--- src/rtl/fetch_stage.sv ---
// fetch_stage -- two-deep instruction fetch front end.
//
// Drives a PC to instruction memory, tracks the one request whose data is
// returning (f2 slot), and registers the instruction into the if_* outputs
// for decode. A skid register (hold_instr) catches the returning data on
// the first stall cycle, so nothing is lost while the PC is frozen.
//
// Ports
//   clk          : clock, all state on rising edge
//   reset        : synchronous, active-high
//   instr_addr   : fetch address (== pc, combinational)
//   instr_in     : memory read data, one cycle after its address
//   stall        : decode cannot take the current if_* output
//   redirect     : taken branch/jump, redirect_pc is the new target
//   redirect_pc  : redirect target
//   if_valid/if_pc/if_instr/if_pc_plus4 : registered instruction to decode
//   halted       : fetch stopped after reaching PC 0
//   fetch_count  : instructions accepted by decode (wraps)
module fetch_stage #(
  parameter logic [31:0] pc_init = 32'h80020000
) (
  input  logic        clk,
  input  logic        reset,
  output logic [31:0] instr_addr,
  input  logic [31:0] instr_in,
  input  logic        stall,
  input  logic        redirect,
  input  logic [31:0] redirect_pc,
  output logic        if_valid,
  output logic [31:0] if_pc,
  output logic [31:0] if_instr,
  output logic [31:0] if_pc_plus4,
  output logic        halted,
  output logic [31:0] fetch_count
);

  typedef enum logic {
    ST_RUN  = 1'b0,
    ST_HALT = 1'b1
  } state_t;

  state_t      r_state, w_state_nxt;

  logic [31:0] r_pc;
  logic        r_f2_valid;
  logic [31:0] r_f2_pc;
  logic        r_hold_valid;
  logic [31:0] r_hold_instr;
  logic        r_if_valid;
  logic [31:0] r_if_pc;
  logic [31:0] r_if_instr;
  logic [31:0] r_if_pc_plus4;
  logic [31:0] r_fetch_count;

  logic        w_redir;
  logic        w_issue;
  logic        w_halt_now;

  // Halt FSM plus the per-cycle control decode. Redirect is ignored once
  // halted; issue happens only in RUN with a non-zero PC.
  always_comb begin
    w_state_nxt = r_state;
    w_redir     = 1'b0;
    w_issue     = 1'b0;
    w_halt_now  = 1'b0;
    case (r_state)
      ST_RUN: begin
        w_redir = redirect;
        if (!redirect && !stall) begin
          if (r_pc == 32'h0) begin
            w_halt_now  = 1'b1;
            w_state_nxt = ST_HALT;
          end else begin
            w_issue = 1'b1;
          end
        end
      end
      ST_HALT: begin
        w_state_nxt = ST_HALT;
      end
      default: begin
        w_state_nxt = ST_RUN;
      end
    endcase
  end

  always_ff @(posedge clk) begin
    if (reset) begin
      r_state <= ST_RUN;
    end else begin
      r_state <= w_state_nxt;
    end
  end

  always_ff @(posedge clk) begin
    if (reset) begin
      r_pc          <= pc_init;
      r_f2_valid    <= 1'b0;
      r_f2_pc       <= 32'h0;
      r_hold_valid  <= 1'b0;
      r_hold_instr  <= 32'h0;
      r_if_valid    <= 1'b0;
      r_if_pc       <= 32'h0;
      r_if_instr    <= 32'h0;
      r_if_pc_plus4 <= 32'h0;
      r_fetch_count <= 32'h0;
    end else begin
      if (w_redir) begin
        // Flush everything younger than the delay slot; if_pc/if_instr
        // keep stale data but are qualified by if_valid.
        r_pc         <= redirect_pc;
        r_f2_valid   <= 1'b0;
        r_hold_valid <= 1'b0;
        r_if_valid   <= 1'b0;
      end else if (!stall) begin
        r_f2_valid <= w_issue;
        if (w_issue) begin
          r_f2_pc <= r_pc;
          r_pc    <= r_pc + 32'd4;
        end
        r_if_valid    <= r_f2_valid;
        r_if_pc       <= r_f2_pc;
        r_if_pc_plus4 <= r_f2_pc + 32'd4;
        // The skid copy wins: instr_in now carries data for the PC held
        // during the stall, not for f2.
        r_if_instr    <= r_hold_valid ? r_hold_instr : instr_in;
        r_hold_valid  <= 1'b0;
      end else begin
        // Only the first stall cycle sees f2's data on instr_in.
        if (r_f2_valid && !r_hold_valid) begin
          r_hold_instr <= instr_in;
          r_hold_valid <= 1'b1;
        end
      end

      if (r_if_valid && !stall) begin
        r_fetch_count <= r_fetch_count + 32'd1;
      end
    end
  end

  assign instr_addr  = r_pc;
  assign if_valid    = r_if_valid;
  assign if_pc       = r_if_pc;
  assign if_instr    = r_if_instr;
  assign if_pc_plus4 = r_if_pc_plus4;
  assign halted      = (r_state == ST_HALT);
  assign fetch_count = r_fetch_count;

  // w_halt_now is kept as a named decode term for debug visibility.
  logic w_unused;
  assign w_unused = w_halt_now;

endmodule

--- config.mk ---
export PLATFORM = ihp-sg13g2
export DESIGN_NAME = fetch_stage
export DESIGN_NICKNAME = d
export VERILOG_FILES = /design/src/rtl/fetch_stage.sv
export SDC_FILE = /design/constraint.sdc
export NUM_CORES = 1
export LEC_CHECK = 0
export BUFFER_PORTS_ARGS = -buffer_cell sg13g2_buf_2
export CAP_MARGIN = 20
export CORE_MARGIN = 20
export CORE_UTILIZATION = 40
export DETAILED_ROUTE_END_ITERATION = 7
export GPL_TIMING_DRIVEN = 0
export PLACE_DENSITY = 0.67
export SLEW_MARGIN = 20
export SYNTH_ARGS = -nofsm -noshare
export SYNTH_HDL_FRONTEND = slang
export SYNTH_SLANG_ARGS = --single-unit
--- constraint.sdc ---
create_clock -name clk -period 1.4 [get_ports clk]
set_input_delay 0.14 -clock clk [delete_from_list [all_inputs] [get_ports clk]]
set_output_delay 0.14 -clock clk [all_outputs]
set_load 0.05 [all_outputs]
Word-level counts from Yosys, hierarchy flattened
Cells that the tools add are included.
{ "totals": {"regBits": 228, "in_bits": 68} }
{ "classes": {"n_addsub": 3, "n_eq_ne": 1, "mux": 11, "bitwise_logic": 3, "reduce_logical": 14} }
{ "op_table": {"columns": ["cell", "n"], "rows": [
  ["32-bit 2-to-1 mux", 4],
  ["32-bit by 3-bit adder with 32-bit output (second input constant)", 2],
  ["32-bit by 1-bit adder with 32-bit output (second input constant)", 1],
  ["32-bit zero test", 1],
  ["1-bit 2-to-1 mux", 6],
  ["3-bit AND reduction", 2],
  ["2-bit AND reduction", 2],
  ["1-bit logical AND", 3],
  ["1-bit zero test", 3],
  ["1-bit inverter", 3],
  ["3-bit OR reduction", 1],
  ["2-bit by 1-bit != test with 1-bit output (second input constant)", 1],
  ["1-bit one-hot mux with 2 select lines", 1],
  ["2-bit nonzero test", 1],
  ["2-bit OR reduction", 1]
]} }

Longest topological paths before layout
Gate-level depths: netlist of run 1.
{ "depth": {"word_depth": 7, "ltp_mapped": 9, "mapped_depth_nobuf": 6} }

Worst setup path after synthesis of run 1
No wires, ideal clock.
{ "synth_timing": {"path_kind": "reg-to-reg", "startpoint": "register r_pc[15], in the netlist instr_addr[15]", "endpoint": "register r_pc[28], in the netlist instr_addr[28]", "t_arrival_ns": 1.400, "required_ns": 1.262, "slack_ns": -0.139, "stages_incl_launch_ff": 9, "synth_period_minus_slack_ns": 1.539, "cell_sequence": "dfrbpq_1 buf_8 and2_1 and4_1 nand3_1 buf_4 nor4_2 nand3_1 a221oi_1"} }
{ "synth_between": {"elab_chain_cells": 6} }
{ "synth_rtl": {"columns": ["element", "line_no", "rtl"], "rows": [
  ["start: declaration", "44", "logic [31:0] r_pc;"],
  ["start signal: assignment", "97", "r_pc <= pc_init;"],
  ["start signal: assignment", "111", "r_pc <= redirect_pc;"],
  ["start signal: assignment", "119", "r_pc <= r_pc + 32'd4;"],
  ["parallel branches: the longest is 6 deep, another holds 32-bit by 3-bit adder with 32-bit output", null, null]
]} }
Several ways; the timed one is not identified. The select of a mux whose other input is x is not followed.
A chain may end at the register's enable or synchronous reset.

Worst setup path after layout of run 1
{ "layout_timing": {"startpoint": "register r_pc[27], in the netlist instr_addr[27]", "endpoint": "register r_pc[16], in the netlist instr_addr[16]"} }
{ "layout_between": {"elab_chain_cells": 6} }
{ "layout_rtl": {"columns": ["element", "line_no", "rtl"], "rows": [
  ["32-bit zero test", "70", "if (r_pc == 32'h0) begin"],
  ["1-bit 2-to-1 mux", "70", null],
  ["1-bit 2-to-1 mux", "69", "if (!redirect && !stall) begin"],
  ["1-bit 2-to-1 mux", "66", "case (r_state)"],
  ["2-bit nonzero test (no source line)", null, null],
  ["2-bit AND reduction (no source line)", null, null]
]} }
Every way passes these cells.

==> results of run 1 <==
Yosys cell counts:
master,number,area [um^2]
nand2_1,271,1970
dfrbpq_1,226,11100
a21oi_1,176,1600
nor2_1,104,755
buf_1,88,639
o21ai_1,70,635
nor2b_1,44,399
xnor2_1,35,508
nor3_1,31,281
xor2_1,25,363
and2_1,21,191
nand3_1,21,191
nand4_1,19,207
buf_2,18,163
inv_1,18,98.0
a221oi_1,12,174
nor4_1,12,131
a22oi_1,11,119
and3_1,11,140
and4_1,11,160
a21o_1,8,102
buf_4,6,87.1
nand2b_1,6,54.4
buf_8,4,94.3
mux2_1,4,72.6
nor4_2,3,65.3
nand3b_1,2,25.4
nor2_2,2,21.8
or2_1,2,18.1
or4_1,2,29.0
nor3_2,1,16.3
or3_1,1,12.7
tiehi,1,7.26
worst min-delay path, delay by kind of cell:
family,cells,cell delay [ns]
simple gates,1,0.03
compound gates,1,0.05
buf+inv,1,0.06
sequential cells by signal, summed over array words and instances, names as in the netlist:
register      cells
fetch_count      32
r_hold_instr     32
if_valid          1
if_pc_plus4      30
halted            1
r_f2_valid        1
if_pc            32
r_f2_pc          32
instr_addr       32
if_instr         32
r_hold_valid      1
path summary, 6_finish.rpt:
kind,end,depth (start not counted),startpoint,slack (ns)
setup / recovery,instr_addr[16],9,instr_addr[27],-0.08
hold / removal,r_hold_instr[30],3,instr_in[30],0.03
setup reg to reg,instr_addr[16],9,instr_addr[27],-0.08
hold reg to reg,if_pc[24],2,if_pc[24],0.29
repair_timing:
action | CTS | global route
hold buffers | 1 | 9
pin swaps | 31 | 72
gates cloned | 0 | 0
setup buffers | 41 | 63
resized for setup | 82 | 127
endpoints found under the setup margin | 188 | 174
endpoints found under the hold margin | 1 | 9
metrics by stage:
stage          TNS, ns  instances  cell area (um^2)  utilization, %
2_1_floorplan   -0.158       1491             22100               -
3_3_place_gp    -28.58       1718             24200            48.0
3_5_place_dp    -58.66       1793             24700            49.1
4_1_cts         -0.127       1865             27100            53.9
5_1_grt          -6.27       1929             28400            56.4
6_report         -1.41       1929             28400            56.4
power groups by stage:
stage               clock network (W)  registers (W)  logic [W]
finish                        0.00589        0.00914    0.00135
global placement                    0        0.00918    0.00113
global route                  0.00620        0.00916    0.00145
detailed placement                  0        0.00918    0.00119
floorplan                           0        0.00943   0.000466
CTS                           0.00595        0.00913    0.00123
per-layer routing:
| layer | track usage [%] | part of all wire (%) |
|---|---|---|
| Metal3 | 16.1 | 45 |
| Metal2 | 23.7 | 52 |
| Metal5 | 0 | 0 |
| Metal4 | 0.111 | 2.9 |
kinds of logic after synthesis:
group	after synthesis
simple gates	564
xor+xnor	60
buf+inv	134
flops	226
other cells	1
mux	4
compound gates	277
final cells by class:
type,instances,area share [%]
Inverter,18,0.345
Buffer,98,3.62
Multi-Input combinational cell,905,30.5
Tie cell,226,5.78
Timing Repair Buffer,414,14.3
Clock buffer,42,6.03
Sequential cell,226,39.4
==> flow_summary.json, run 1 <==
{
  "arrival_ns": 1.65,
  "start_kind": "flop",
  "portBuffers": 227,
  "io_pins": 230,
  "internal_power_w": 0.0134,
  "synthCells": 1266,
  "place_hpwl_um": 42100,
  "p_leak_nw": 1550,
  "worst_slack_ns": -0.0818,
  "post_drt_via_cell_ratio": 5.54,
  "first_pass_iters": 5,
  "htreeDepth": 3,
  "rows": 59,
  "antenna_found_initial": 0,
  "drc_errors": 0,
  "cts_tree": "done",
  "clkLatencyLatePin_ns": 0.29,
  "maxCapViolCount": 0,
  "timing.final.max_slew_violations": 0,
  "clkSlewWorstSetupHoldPaths_ns": 0.03,
  "synth-compound-area-share_pct": 12.9,
  "crit_slowest_cell": "and4_2",
  "peakVddDrop_mv": 9.92,
  "post-route-min-period_ns": 1.48,
  "cp.required_ns": 1.57,
  "num_tap_cells": 0,
  "gr-total-overflow": 0,
  "worstSetupEndpointType": "flop",
  "powerDensity_nw_per_um2": 578,
  "p_switching_w": 0.00300,
  "grt_max_degree": 9,
  "cp_top_family": "simple AND/OR/NAND/NOR gates",
  "status": "finished with violations",
  "routed_wl_um": 54600,
  "cts.sinks": 226,
  "diodes": 0,
  "fin_nets": 1995,
  "cts_buffers": 38,
  "dr_wl_metal4_um": 1610,
  "syn_area_um2": 20400,
  "syn-mean-instance-area_um2": 16.1,
  "maxSlewHeadroom_pct": 85.1,
  "first_iter_violations": 484,
  "rsz0062_at_grt": "yes",
  "initial_core_util_pct": 40.5,
  "grt_pass1_wl_um": 78700,
  "ant_nets": 0,
  "synth_comb_area_leader": "simple AND/OR/NAND/NOR gates",
  "total_power_w": 0.0164,
  "cpPeakStageDelay_ns": 0.26,
  "final_common_cell": "buf_2",
  "pre_cts_ws_ns": -0.597,
  "finClkSkew_ns": 0.00803,
  "synth.area.mux_share_pct": 0.356,
  "core_um2": 50300,
  "power.share.combinational_pct": 8.2,
  "swShare_pct": 18.3,
  "drv_fanout": 0,
  "metal2_length_um": 28400,
  "yosys.area_share.simple_pct": 22.9,
  "wl_per_cell_um": 28.3,
  "hp-class": "in -> reg",
  "ys_warn_count": 1,
  "fp.dieW_um": 266,
  "synth_cell_types": 33,
  "seq_area_frac_synth_pct": 54.3,
  "critPathKind": "reg -> reg",
  "area_delta_synth_final_pct": 39.1,
  "clockBufferDepth": 3,
  "multi_input_area_um2": 8660,
  "grt_pass1_vias": 10661,
  "die_y_um": 266,
  "drive_gt1_share_pct": 25.3,
  "grtUsageTotal_pct": 9.79,
  "pwr-share-clk_pct": 36.0,
  "layout_common_cells": "buf_2 (272), nand2_1 (251), tiehi (226)",
  "cts-root-buf": "buf_8",
  "cp_max_fo": 8,
  "dr_total_vias": 10695,
  "dieArea_um2": 70600,
  "path_cells": "nor4_2 > and4_2 > a21oi_2 > buf_8 > buf_16 > buf_2 > and2_1 > a221oi_1 > nor3_1",
  "final-hold-violation-count": 0,
  "tightest_slew_ns": 0.373,
  "synth_seq_cells": 226,
  "seq_area_um2": 11200,
  "crit_buf_inv": 3,
  "clock.fmax_ghz": 0.675,
  "p_seq_share_pct": 55.8,
  "route.metal3.wl_um": 24600,
  "whs_ns": 0.0256,
  "post-route-period-util_pct": 106,
  "synth_xor_area_share_pct": 4.27,
  "violations": "setup timing",
  "setup_violations": 45,
  "fillers": 2776,
  "globalplace.congestion": 0.541
}
Note: power is estimated with default switching activity, not from simulation.
==> inputs of run 2 (changes only) <==
CORE_MARGIN = default   (was 20)
REMOVE_ABC_BUFFERS = 1   (was default)
clock period = 1.3 ns   (was 1.4 ns; I/O delays follow)
==> run 2 against run 1 <==
  * Count of clock-buffer cells in the layout stayed put
  * Largest cell class unchanged
  * Flip-flop and latch count stayed put
  * Clock power is 7.8% higher
  * Critical path depth unchanged
  * Non-clock buffer count rose by 12
  * Critical endpoint is now instr_addr[28]
  * Worst hold slack improved by 0.0092 ns
  * Sequential power increased by 7.4%
  * The run still ends with setup timing unresolved
  * Clock skew barely moved
  * Worst setup slack got worse by 0.093 ns
  * Sequential share of layout area is 1.4 points lower
==> flow_summary.json, run 2 (synthesis results as in run 1) <==
{
  "arrival_ns": 1.62,
  "post_drt_via_cell_ratio": 5.43,
  "final_cells": 1941,
  "cts.sinks": 226,
  "maxCapViolCount": 0,
  "crit_start": "instr_addr[12]",
  "clkLatencyLatePin_ns": 0.29,
  "power.share.combinational_pct": 8.7,
  "drive_gt1_share_pct": 28.9,
  "cpPeakStageDelay_ns": 0.22,
  "grt_max_degree": 9,
  "core_um2": 50200,
  "cts_buffers": 38,
  "worst_slack_ns": -0.175,
  "rsz0062_at_grt": "yes",
  "clock.fmax_ghz": 0.678,
  "setup_violations": 55,
  "seq_area_um2": 11200,
  "final_common_cell": "buf_2",
  "first_iter_violations": 618,
  "clockBufferDepth": 3,
  "cts-root-buf": "buf_8",
  "fillers": 2682,
  "peakVddDrop_mv": 15.1,
  "grt_pass1_wl_um": 76600,
  "gr-total-overflow": 0,
  "p_switching_w": 0.00322,
  "area_delta_synth_final_pct": 43.9,
  "hold_depth": 3,
  "holdPathEnd": "r_hold_instr[6]",
  "diodes": 0,
  "powerDensity_nw_per_um2": 604,
  "antenna_found_initial": 0,
  "internal_power_w": 0.0145,
  "num_tap_cells": 0,
  "grtUsageTotal_pct": 9.61,
  "crit_slowest_cell": "dfrbpq_2",
  "p_leak_nw": 1510,
  "clkSlewWorstSetupHoldPaths_ns": 0.03,
  "r2r_setup_slack_ns": -0.18,
  "cts_tree": "done",
  "layout_common_cells": "buf_2 (266), nand2_1 (227), tiehi (226)",
  "first_pass_iters": 4,
  "cp_max_fo": 6,
  "post-route-period-util_pct": 113,
  "die_y_um": 261,
  "ant_nets": 0,
  "final-hold-violation-count": 0,
  "initial_core_util_pct": 40.6,
  "swShare_pct": 18.2,
  "worstSetupEndpointType": "flop",
  "status": "finished with violations",
  "cp.required_ns": 1.45,
  "timing.final.max_slew_violations": 0,
  "portBuffers": 229,
  "dp.cells": 1727,
  "timing.rr.start": "instr_addr[12]",
  "grt_pass1_vias": 10696,
  "drv_fanout": 0,
  "reg2regPathDepth": 9,
  "htreeDepth": 3,
  "tightest_slew_ns": 0.242,
  "place_hpwl_um": 38000,
  "placed_cell_area_um2": 24000,
  "globalplace.congestion": 0.526,
  "crit_top_cell": "nor4_2",
  "routed_wl_um": 51700,
  "path_cells": "nor4_2 > and4_1 > a21o_2 > buf_8 > buf_16 > nor4_2 > buf_4 > nand3_1 > a221oi_1",
  "maxSlewHeadroom_pct": 90.4,
  "dr_total_vias": 10549,
  "multi_input_area_um2": 8820,
  "fin_area_um2": 29400,
  "start_kind": "flop",
  "io_pins": 230,
  "fp.dieW_um": 261,
  "crit_buf_inv": 3,
  "hp-class": "in -> reg",
  "wl_per_cell_um": 26.7,
  "rows": 59,
  "critPathKind": "reg -> reg",
  "cp_top_family": "simple AND/OR/NAND/NOR gates",
  "r2r-end": "instr_addr[28]",
  "p_seq_share_pct": 55.5,
  "finClkSkew_ns": 0.00846,
  "pre_cts_ws_ns": -0.896,
  "pwr-share-clk_pct": 35.8,
  "fin_nets": 2007,
  "post-route-min-period_ns": 1.48,
  "hp-start": "instr_in[6]",
  "drc_errors": 0,
  "violations": "setup timing",
  "dieArea_um2": 68000
}
==> run 2: timing repair <==
item | CTS | global route
pin swaps | 84 | 93
hold buffers | 28 | 2
setup buffers | 105 | 47
setup endpoints to repair | 214 | 161
gates resized for setup | 215 | 163
hold endpoints to repair | 28 | 2
==> run 2: per-layer routing <==
metal   routed length [um]  GRT usage [%]  vias up
Metal3               21300           14.6      222
Metal5                   0              0        -
Metal1                   -              -     5552
Metal2               28900           24.9     4775
Metal4                1520         0.0951        0
==> run 2: area by class of cell <==
class                           instances  area share, %
Clock buffer                           42           5.82
Sequential cell                       226           38.0
Multi-Input combinational cell        905           30.0
Inverter                               18          0.340
Timing Repair Buffer                  524           20.2
Tie cell                              226           5.59
==> run 2: how the worst max path moves through the flow <==
stage / end / cells past startpoint
after floorplan: if_pc_plus4[29] / 5
after global placement: if_pc_plus4[29] / 6
after detailed placement: if_pc_plus4[29] / 12
after CTS: instr_addr[28] / 9
after global routing: instr_addr[28] / 9
final: instr_addr[28] / 9
==> run 2: stage by stage <==
stage	hold slack, ns	power (W)	util (%)	setup TNS (ns)
after floorplan	0.183	0.0106	-	-320.76
after global placement	0.282	0.0110	46.1	-623.61
after detailed placement	0.287	0.0111	47.8	-94.55
after CTS	0.000261	0.0177	55.9	-1.93
after global routing	0.000998	0.0182	58.5	-9.06
final	0.0348	0.0177	58.5	-3.54
==> run 2: worst register-to-register path: stages, from the launching register on <==
cell,delay [ns]
dfrbpq_2,0.22
nor4_2,0.06
and4_1,0.10
a21o_2,0.16
buf_8,0.10
buf_16,0.08
nor4_2,0.18
buf_4,0.17
nand3_1,0.11
a221oi_1,0.14
==> run 2: power by group through the flow <==
stage | combinational, W | clock, W | sequential, W
after global routing | 0.00166 | 0.00666 | 0.00984
after CTS | 0.00142 | 0.00642 | 0.00982
after floorplan | 0.000406 | 0 | 0.0102
after global placement | 0.00114 | 0 | 0.00991
final | 0.00154 | 0.00635 | 0.00982
after detailed placement | 0.00116 | 0 | 0.00990
==> inputs of run 3 (changes only) <==
CELL_PAD_IN_SITES_DETAIL_PLACEMENT = 0   (was default)
CELL_PAD_IN_SITES_GLOBAL_PLACEMENT = 1   (was default)
PLACE_DENSITY = 0.81   (was 0.67)
==> run 3 against run 2 <==
  * The flow still finishes with violations (setup timing)
  * Non-clock buffer count rose by 4
  * Global-route usage about the same
  * Worst hold slack worse by 0.0045 ns
  * Worst setup slack gained 0.016 ns
  * Count of clock-buffer cells in the layout did not move
  * Clock power about the same
  * Sequential power barely moved
  * Core utilization down 1.1 points
  * Clock skew down 0.0012 ns
  * First-iteration DRC count shrank 32%
  * Wire length rose by 0.76%
  * Final area is 1.9% lower
  * Largest cell class unchanged
==> flow_summary.json, run 3 (synthesis results as in run 1) <==
{
  "final_common_cell": "buf_2",
  "critPathKind": "reg -> reg",
  "ant_nets": 0,
  "cp_top_family": "simple AND/OR/NAND/NOR gates",
  "hp-start": "instr_in[25]",
  "cpPeakStageDelay_ns": 0.25,
  "post_drt_via_cell_ratio": 5.46,
  "cts_tree": "done",
  "crit_top_cell": "nor4_2",
  "timing.rr.start": "instr_addr[28]",
  "path_cells": "nor4_2 > and4_2 > a21o_2 > buf_8 > buf_16 > nor4_2 > buf_2 > buf_1 > a22oi_1 > a21oi_1",
  "start_kind": "flop",
  "cp.required_ns": 1.46,
  "initial_core_util_pct": 40.6,
  "worst_slack_ns": -0.159,
  "r2r-end": "instr_addr[26]",
  "drive_gt1_share_pct": 26.2,
  "worstSetupEndpointType": "flop",
  "cts_buffers": 38,
  "cp_max_fo": 8,
  "antenna_found_initial": 0,
  "grt_pass1_vias": 10589,
  "finClkSkew_ns": 0.00725,
  "violations": "setup timing",
  "p_switching_w": 0.00322,
  "clkSlewWorstSetupHoldPaths_ns": 0.02,
  "core_um2": 50200,
  "internal_power_w": 0.0144,
  "first_pass_iters": 5,
  "diodes": 0,
  "maxSlewHeadroom_pct": 90.3,
  "setup_violations": 71,
  "swShare_pct": 18.2,
  "clockBufferDepth": 3,
  "grt_max_degree": 9,
  "grtUsageTotal_pct": 9.62,
  "area_delta_synth_final_pct": 41.2,
  "pwr-share-clk_pct": 36.0,
  "hp-class": "in -> reg",
  "fin_area_um2": 28800,
  "dieArea_um2": 68000,
  "die_y_um": 261,
  "grt_pass1_wl_um": 76600,
  "crit_buf_inv": 4,
  "portBuffers": 229,
  "final-hold-violation-count": 0,
  "post-route-min-period_ns": 1.46,
  "hold_depth": 3,
  "fp.dieW_um": 261,
  "arrival_ns": 1.62,
  "place_hpwl_um": 37600,
  "io_pins": 230,
  "holdPathEnd": "r_hold_instr[25]",
  "r2r_setup_slack_ns": -0.16,
  "placed_cell_area_um2": 24000,
  "status": "finished with violations",
  "pre_cts_ws_ns": -0.845,
  "post-route-period-util_pct": 112,
  "drv_fanout": 0,
  "rows": 59,
  "fin_nets": 2011,
  "seq_area_um2": 11200,
  "reg2regPathDepth": 10,
  "layout_common_cells": "buf_2 (271), nand2_1 (245), tiehi (226)",
  "num_tap_cells": 0,
  "fillers": 2706,
  "powerDensity_nw_per_um2": 614,
  "cts.sinks": 226,
  "gr-total-overflow": 0,
  "tightest_slew_ns": 0.243,
  "wl_per_cell_um": 26.8,
  "p_seq_share_pct": 55.6,
  "rsz0062_at_grt": "yes",
  "routed_wl_um": 52100,
  "globalplace.congestion": 0.565,
  "htreeDepth": 3,
  "multi_input_area_um2": 8710,
  "p_leak_nw": 1520,
  "maxCapViolCount": 0,
  "clock.fmax_ghz": 0.685,
  "power.share.combinational_pct": 8.4,
  "cts-root-buf": "buf_8",
  "first_iter_violations": 423,
  "drc_errors": 0,
  "dr_total_vias": 10623,
  "timing.final.max_slew_violations": 0,
  "crit_slowest_cell": "and4_2",
  "clkLatencyLatePin_ns": 0.29,
  "peakVddDrop_mv": 36.9
}
-- run 3: power by group through the flow --
stage	registers (W)	logic (W)	clock network, W
after floorplan	0.0102	0.000406	0
after global placement	0.00991	0.00113	0
after detailed placement	0.00990	0.00116	0
after CTS	0.00983	0.00138	0.00643
after global routing	0.00984	0.00160	0.00670
final	0.00983	0.00148	0.00636
-- run 3: worst max-delay path by stage --
| stage | startpoint | end | depth (start not counted) |
|---|---|---|---|
| 5_1_grt | instr_addr[7] | instr_addr[28] | 9 |
| 3_5_place_dp | instr_addr[20] | instr_addr[26] | 11 |
| 3_3_place_gp | redirect | if_pc_plus4[29] | 6 |
| 2_1_floorplan | halted | if_pc_plus4[29] | 5 |
| 4_1_cts | instr_addr[22] | instr_addr[26] | 9 |
| 6_report | instr_addr[28] | instr_addr[26] | 10 |
-- run 3: metrics by stage --
stage | cells | power [W] | utilization [%] | hold WS (ns) | setup TNS [ns]
6_report | 1945 | 0.0177 | 57.4 | 0.0303 | -4.75
5_1_grt | 1945 | 0.0181 | 57.4 | 0.000129 | -9.63
4_1_cts | 1874 | 0.0176 | 55.3 | 0.00188 | -1.74
3_5_place_dp | 1728 | 0.0111 | 47.8 | 0.291 | -77.12
3_3_place_gp | 1604 | 0.0110 | 46.1 | 0.286 | -613.15
2_1_floorplan | 1375 | 0.0106 | - | 0.183 | -320.76
-- run 3: layer usage --
metal	up-vias	wire, um	GRT usage [%]
Metal5	-	84	0
Metal4	7	1490	0.0825
Metal3	255	22900	15.4
Metal2	4812	27600	23.8
Metal1	5549	-	-
-- run 3: layout make-up --
cell class | count | area share, %
inverter | 18 | 0.347
clock buffer | 42 | 5.93
multi-input combinational | 905 | 30.2
sequential | 226 | 38.7
tie | 226 | 5.70
timing repair buffer | 528 | 19.1
-- run 3: what timing repair did --
item / 4_1_cts / 5_1_grt
resized for setup: 203 / 97
hold endpoints to repair: 27 / 2
setup endpoints to repair: 210 / 175
setup buffers: 79 / 79
hold buffers: 27 / 2
pin swaps: 63 / 79
-- run 3: worst reg2reg max path, stage delays in order (launching register included) --
cell and delay, ns:
dfrbpq_2 0.20, nor4_2 0.15, and4_2 0.25, a21o_2 0.17, buf_8 0.10, buf_16 0.07, nor4_2 0.04, buf_2 0.12
buf_1 0.08, a22oi_1 0.07, a21oi_1 0.07
